## src/rtl/etcpu_inst_loader.sv

```systemverilog
// etcpu_inst_loader: length-prefixed little-endian byte-stream loader that packs
// bytes into 32-bit words, writes them to instruction memory at consecutive
// word addresses and releases the CPU from reset after a complete load.
// Optional: define ETCPU_LOADER_CSUM_EN to require a trailing XOR checksum byte.
module etcpu_inst_loader #(
  parameter int unsigned INST_MEM_DEPTH = 1024
) (
  input  logic        clk,
  input  logic        rst,
  input  logic        start,
  input  logic        in_vld,
  input  logic [7:0]  in_dat,
  output logic        in_rdy,
  output logic        inst_mem_wr_wen,
  output logic [31:0] inst_mem_wr_addr,
  output logic [31:0] inst_mem_wr_dat,
  output logic        cpu_rst_n,
  output logic        busy,
  output logic        done,
  output logic        err
);

  typedef enum logic [2:0] {
    S_IDLE, S_LEN0, S_LEN1, S_DATA, S_WRITE, S_DONE, S_ERR
`ifdef ETCPU_LOADER_CSUM_EN
    , S_CSUM
`endif
  } state_t;

  // State entered once the last word (or an empty program) has been handled.
`ifdef ETCPU_LOADER_CSUM_EN
  localparam state_t S_FIN = S_CSUM;
`else
  localparam state_t S_FIN = S_DONE;
`endif

  localparam logic [16:0] DEPTH = 17'(INST_MEM_DEPTH);

  state_t      state, state_nxt;
  logic [7:0]  len_lo;
  logic [15:0] len;
  logic [15:0] word_idx;
  logic [1:0]  byte_idx;
  logic [31:0] word;
  logic [15:0] len_full;
  logic        fire;
  logic        can_start;
`ifdef ETCPU_LOADER_CSUM_EN
  logic [7:0]  csum;
`endif

  assign len_full  = {in_dat, len_lo};
  assign fire      = in_vld & in_rdy;
  assign can_start = start & ((state == S_IDLE) | (state == S_DONE) | (state == S_ERR));

  // State register.
  always_ff @(posedge clk or posedge rst) begin
    if (rst) state <= S_IDLE;
    else     state <= state_nxt;
  end

  // Next-state decode.
  always_comb begin
    state_nxt = state;
    case (state)
      S_IDLE, S_DONE, S_ERR: if (start) state_nxt = S_LEN0;
      S_LEN0: if (fire) state_nxt = S_LEN1;
      S_LEN1: begin
        if (fire) begin
          if ({1'b0, len_full} > DEPTH) state_nxt = S_ERR;
          else if (len_full == '0)      state_nxt = S_FIN;
          else                          state_nxt = S_DATA;
        end
      end
      S_DATA:  if (fire && byte_idx == 2'd3) state_nxt = S_WRITE;
      S_WRITE: state_nxt = (word_idx + 16'd1 == len) ? S_FIN : S_DATA;
`ifdef ETCPU_LOADER_CSUM_EN
      S_CSUM:  if (fire) state_nxt = (in_dat == csum) ? S_DONE : S_ERR;
`endif
      default: state_nxt = S_IDLE;
    endcase
  end

  // Length capture, word assembly, word index and running checksum.
  always_ff @(posedge clk or posedge rst) begin
    if (rst) begin
      len_lo   <= '0;
      len      <= '0;
      word_idx <= '0;
      byte_idx <= '0;
      word     <= '0;
`ifdef ETCPU_LOADER_CSUM_EN
      csum     <= '0;
`endif
    end else begin
      if (can_start) begin
        word_idx <= '0;
        byte_idx <= '0;
`ifdef ETCPU_LOADER_CSUM_EN
        csum     <= '0;
`endif
      end
`ifdef ETCPU_LOADER_CSUM_EN
      if (fire && (state == S_LEN0 || state == S_LEN1 || state == S_DATA))
        csum <= csum ^ in_dat;
`endif
      case (state)
        S_LEN0:  if (fire) len_lo <= in_dat;
        S_LEN1:  if (fire) len <= len_full;
        S_DATA: begin
          if (fire) begin
            word[{byte_idx, 3'b000} +: 8] <= in_dat;
            byte_idx <= byte_idx + 2'd1;
          end
        end
        S_WRITE: word_idx <= word_idx + 16'd1;
        default: ;
      endcase
    end
  end

  // Outputs decoded directly from registered state.
  always_comb begin
    in_rdy = (state == S_LEN0) | (state == S_LEN1) | (state == S_DATA);
`ifdef ETCPU_LOADER_CSUM_EN
    in_rdy = in_rdy | (state == S_CSUM);
`endif
    busy             = in_rdy | (state == S_WRITE);
    inst_mem_wr_wen  = (state == S_WRITE);
    inst_mem_wr_addr = inst_mem_wr_wen ? {14'b0, word_idx, 2'b00} : '0;
    inst_mem_wr_dat  = inst_mem_wr_wen ? word : '0;
    done             = (state == S_DONE);
    err              = (state == S_ERR);
    cpu_rst_n        = (state == S_DONE);
  end

endmodule

```

## config.mk

```make
export PLATFORM = asap7
export DESIGN_NAME = etcpu_inst_loader
export DESIGN_NICKNAME = d
export VERILOG_FILES = /design/src/rtl/etcpu_inst_loader.sv
export SDC_FILE = /design/constraint.sdc
export NUM_CORES = 1
export LEC_CHECK = 0
export ABC_AREA = 1
export BUFFER_PORTS_ARGS = -buffer_cell BUFx2_ASAP7_75t_R
export CAP_MARGIN = 30
export CORE_MARGIN = 1.2
export CORE_UTILIZATION = 59
export CORNER = BC
export CTS_BUF_LIST = BUFx2_ASAP7_75t_R BUFx4_ASAP7_75t_R BUFx8_ASAP7_75t_R
export DETAILED_ROUTE_END_ITERATION = 10
export PLACE_DENSITY = 0.88
export REMOVE_ABC_BUFFERS = 1
export SYNTH_ARGS = -nofsm -noshare
export SYNTH_HDL_FRONTEND = slang
export SYNTH_SLANG_ARGS = --single-unit
```

## constraint.sdc

```tcl
# times in ps, capacitances in fF
create_clock -name clk -period 279 [get_ports clk]
set_input_delay 13.95 -clock clk [delete_from_list [all_inputs] [get_ports clk]]
set_output_delay 13.95 -clock clk [all_outputs]
set_load 1 [all_outputs]
```

# After elaboration in Yosys (flattened, before gate mapping)
# Cells that the tools add are included.
totals:
  input_bits: 12
  elab_cells: 56
  ff_bits: 77
  output_inout_bits: 70
op_classes:
  mux: 16
  bitwise_logic: 7
  addsub: 3
  n_shift: 2
  eq_ne: 12
  order_cmp: 1
  reduce_logical: 9
ops:
  columns: ["operator", "count"]
  rows:
  - ["32-bit bitwise mux", 1]
  - ["16-bit two-way mux", 2]
  - ["32-bit two-way mux", 1]
  - ["8-bit by 7-bit variable shift with 32-bit output, first input constant", 1]
  - ["8-bit by 7-bit indexed part select with 32-bit output", 1]
  - ["3-bit two-way mux", 7]
  - ["18-bit two-way mux", 1]
  - ["16-bit by 1-bit adder with 16-bit output, second input constant", 1]
  - ["16-bit equality test", 1]
  - ["16-bit by 11-bit > comparator with 1-bit output, second input constant", 1]
  - ["16-bit zero test", 1]
  - ["3-bit case mux with 5 select lines", 1]
  - ["3-bit equality test, second input constant", 3]
  - ["2-bit inequality test, second input constant", 4]
  - ["5-bit negator with 7-bit output", 1]
  - ["3-bit by 2-bit equality test with 1-bit output, second input constant", 2]
  - ["2-bit two-way mux", 3]
  - ["2-bit AND reduction", 3]
  - ["1-bit bitwise OR", 5]
  - ["4-bit AND reduction", 1]
  - ["3-bit by 1-bit equality test with 1-bit output, second input constant", 1]
  - ["3-bit zero test", 1]
  - ["3-bit OR reduction", 1]
  - ["2-bit by 1-bit adder with 2-bit output, second input constant", 1]
  - ["4 further kinds", 5]

# Longest topological paths before layout
depth:
  ltp_word: 7
  depth_mapped: 14
  depth_no_buf: 13

# Least setup slack after synthesis
# No wires, ideal clock.
synth_timing:
  path_type: "register to register"
  from: "register word_idx[0]"
  to: "register state[1]"
  n_path_buf: 0
  path_stages_with_launch: 13
  period_less_slack_ps: 230.3
  path_slack_ps: 48.7
  t_required_ps: 263.9
  arrival_ps: 215.2
  setup_ps: 15.1
  path_cell_list: "DFFASRHQNx1 > NOR2x2 > NAND2x2 > NOR2x2 > INVx2 > NAND2x2 > XOR2x2 > NOR2x1 > NAND2x1 > NOR2x1 > NAND2x1 > OAI21x1 > AOI21x1"
synth_between:
  elab_chain_cells: 4
synth_lines:
  columns: ["item", "line", "text"]
  rows:
  - ["start, declared", "42", "logic [15:0] word_idx;"]
  - ["start signal, assigned", "116", "S_WRITE: word_idx <= word_idx + 16'd1;"]
  - ["16-bit by 1-bit adder with 16-bit output", "76", "S_WRITE: state_nxt = (word_idx + 16'd1 == len) ? S_FIN : S_DATA;"]
  - ["16-bit equality test", "76", null]
  - ["3-bit two-way mux", "76", null]
  - ["3-bit case mux with 5 select lines", "65", "case (state)"]
  - ["end signal, assigned", "59", "else state <= state_nxt;"]
  - ["end, declared", "39", "state_t state, state_nxt;"]
# Every way passes these cells.
# A chain may end at the register's enable or synchronous reset.

# Worst setup path in the final report
layout_timing:
  from: "register state[2]"
  to: "output inst_mem_wr_dat[0]"
layout_between:
  elab_chain_cells: 2
layout_lines:
  columns: ["item", "line", "text"]
  rows:
  - ["3-bit equality test", "129", "inst_mem_wr_wen = (state == S_WRITE);"]
  - ["32-bit two-way mux", "131", "inst_mem_wr_dat = inst_mem_wr_wen ? word : '0;"]
  - ["end, declared", "16", "output logic [31:0] inst_mem_wr_dat,"]
# Every way passes these cells.

==> impl_metrics.json <==
{
  "cp_slowest_stage_delay_ps": 49,
  "overflow": 0,
  "place_inst": 720,
  "instances_no_fill": 756,
  "worstPathArrival_ps": 253,
  "yosys_warnings": 1,
  "maxCapViolations": 0,
  "drc": 0,
  "setup_viol": 0,
  "drtAntennaViolNets": 0,
  "netlist-cell-type-count": 32,
  "multiInputGateArea_um2": 34.7,
  "drt_wl_total_um": 1360,
  "worst_slew_pin_slew_ps": 112,
  "grt_pass1_vias": 4603,
  "grt_pass1_wl_um": 2260,
  "hold_path_end": "byte_idx[0]",
  "final.min_clock_period_ps": 267,
  "ys_ff_latch": 77,
  "core_um2": 114,
  "finalHoldViolations": 0,
  "fill_cells": 575,
  "rsz0062_at_grt": "false",
  "root_buffer": "BUFx4",
  "insertion_delay_ps": 48,
  "cp-end-kind": "output port",
  "crit_family": "buffers and inverters",
  "drive_above_1_share": 0.264,
  "synth_cells": 519,
  "r2r_cells": 12,
  "cts_made_buffers": 9,
  "max_freq_mhz": 3750,
  "mostFrequentLayoutCells": "NOR2x1, BUFx2, DFFASRHQNx1, TIEHIx1, INVx1",
  "chipWidth_um": 13.3,
  "die_h_um": 13.3,
  "slowest_stage": "DFFASRHQNx1",
  "place_area_um2": 78.7,
  "status": "finished clean",
  "vias_per_cell": 6.45,
  "synthArstFlopShare": 1.00,
  "regArea_um2": 29.2,
  "areaGrowthSynthToFinish_pct": 16.8,
  "required_ps": 265,
  "path_max_fanout": 33,
  "layout_commonest_cell": "NOR2x1",
  "min_delay_path_depth": 4,
  "stdcell_area_um2": 81.7,
  "syn_area_per_cell_um2": 0.135,
  "syn_area_um2": 69.9,
  "io_pins": 82,
  "vias": 4874,
  "final_nets": 685,
  "drtPass1Iterations": 3,
  "hold_class": "in2reg",
  "first_iter_violations": 151,
  "post_drt_wl_per_cell_um": 1.80,
  "r2r_start": "word_idx[0]",
  "cp_cell_sequence": "INVx2 > AND3x2 > INVx1 > BUFx6f > NOR2x1 > BUFx2",
  "clock_path_buffers": 2,
  "io_buffer_count": 65,
  "grt_max_degree": 57,
  "ys.flop_type": "DFFASRHQNx1",
  "htree_num_levels": 3,
  "start_kind": "flop",
  "critPathLaunch": "state[2]",
  "p_leak_nw": 40.1,
  "initial_core_util": 0.615,
  "slew_headroom": 0.649,
  "dp_hpwl_um": 1020,
  "worstSetupPathType": "reg2out",
  "peakVddDrop_mv": 11.0,
  "power_density_mw_per_mm2": 24000,
  "n_antenna_cell": 0,
  "hold_start": "start",
  "r2r-end": "state[1]",
  "crit_buf_inv": 4,
  "ys_seq_area_frac": 0.418,
  "r2r_setup_slack_ps": 32,
  "clock-sinks": 77,
  "finalCritPeriodShare": 0.955,
  "die_area_um2": 176,
  "slew_violations": 0,
  "cts_tree": "built",
  "skew_ps": 2.89,
  "clkTransAtPathRegs_ps": 19,
  "gp_congestion": 0.560,
  "row_count": 39,
  "grt_usage": 0.0959
}
final cells by class:
class                   instances  area share
clock buffers                   9      0.0112
tie cells                      93      0.0498
multi-input cells             338       0.424
clock inverters                 7     0.00732
well taps                      78      0.0278
inverters                      61      0.0339
repair buffers                 93      0.0882
flip-flops and latches         77       0.357
timing repair:
action / 4_1_cts / 5_1_grt
endpoints found under the hold margin: 65 / 0
setup endpoints to repair: 26 / 31
hold buffers: 19 / 0
setup buffers: 0 / 1
gates resized for setup: 1 / 1
cell usage after synthesis (all sizes together) (6+ instances only):
| library cell | number | area (um^2) |
|---|---|---|
| AND3 | 26 | 2.39 |
| AO21 | 46 | 4.04 |
| AO32 | 11 | 1.28 |
| AOI21 | 9 | 1.05 |
| BUF | 41 | 3.25 |
| DFFASRHQN | 77 | 29.2 |
| INV | 61 | 2.74 |
| NAND2 | 56 | 5.42 |
| NAND3 | 6 | 0.962 |
| NOR2 | 114 | 10.5 |
| OA21 | 19 | 1.94 |
| OAI21 | 11 | 1.28 |
| XOR2 | 21 | 3.43 |
power by group:
part / switching (mW) / total (mW) / internal, mW
logic: 0.495 / 0.947 / 0.452
clock network: 0.163 / 0.256 / 0.0932
registers: 0.149 / 0.755 / 0.606
total: 0.806 / 1.96 / 1.15
worst min-delay path: stages:
cell and delay [ps]:
BUFx2 10, BUFx2 13, AO21x1 18, OAI21x1 8
kinds of logic (layout without fill, tap and decap cells):
| kind of cell | after synthesis | in the layout | synth area share |
|---|---|---|---|
| DFF | 77 | 77 | 0.418 |
| and+or+nand+nor | 215 | 215 | 0.297 |
| AOI/OAI and AO/OA | 102 | 102 | 0.150 |
| other | 2 | 93 | 0.00125 |
| buffers and inverters | 102 | 170 | 0.0857 |
| xor gates and xnor gates | 21 | 21 | 0.0490 |
registers in the layout, summed over array words and instances (netlist names):
name,cells
byte_idx,2
state,3
len_lo,8
len,16
word,32
word_idx,16
stage by stage:
step	utilization	power [mW]	TNS, ps	setup WS [ps]	hold WS, ps
after floorplan	-	1.53	-1421	-60.5	16.9
after global placement	0.689	1.67	0	40.6	34.6
after detailed placement	0.692	1.69	0	36.4	35.0
after CTS	0.717	1.95	0	1.48	1.25
after global routing	0.718	2.02	0	7.77	0.351
final	0.718	1.96	0	12.5	2.43
metal layers:
metal / GRT usage / vias up / wire length, um
M2: 0.218 / 2663 / 482
M6: 0 / 0 / 0
M4: 0.0362 / 44 / 159
M3: 0.194 / 331 / 689
M7: 0 / - / 0
M5: 0.0214 / 0 / 32
M1: - / 1836 / -
how the worst max path moves through the flow:
stage                     cells after the start                 end  slack, ps
after floorplan                               5            state[0]        -61
final                                         6  inst_mem_wr_dat[0]         12
after global placement                       12            state[1]         41
after CTS                                     6  inst_mem_wr_dat[0]          1
after global routing                          6  inst_mem_wr_dat[0]          8
after detailed placement                     12            state[1]         36
No activity file was read; power rests on OpenSTA's default activity.
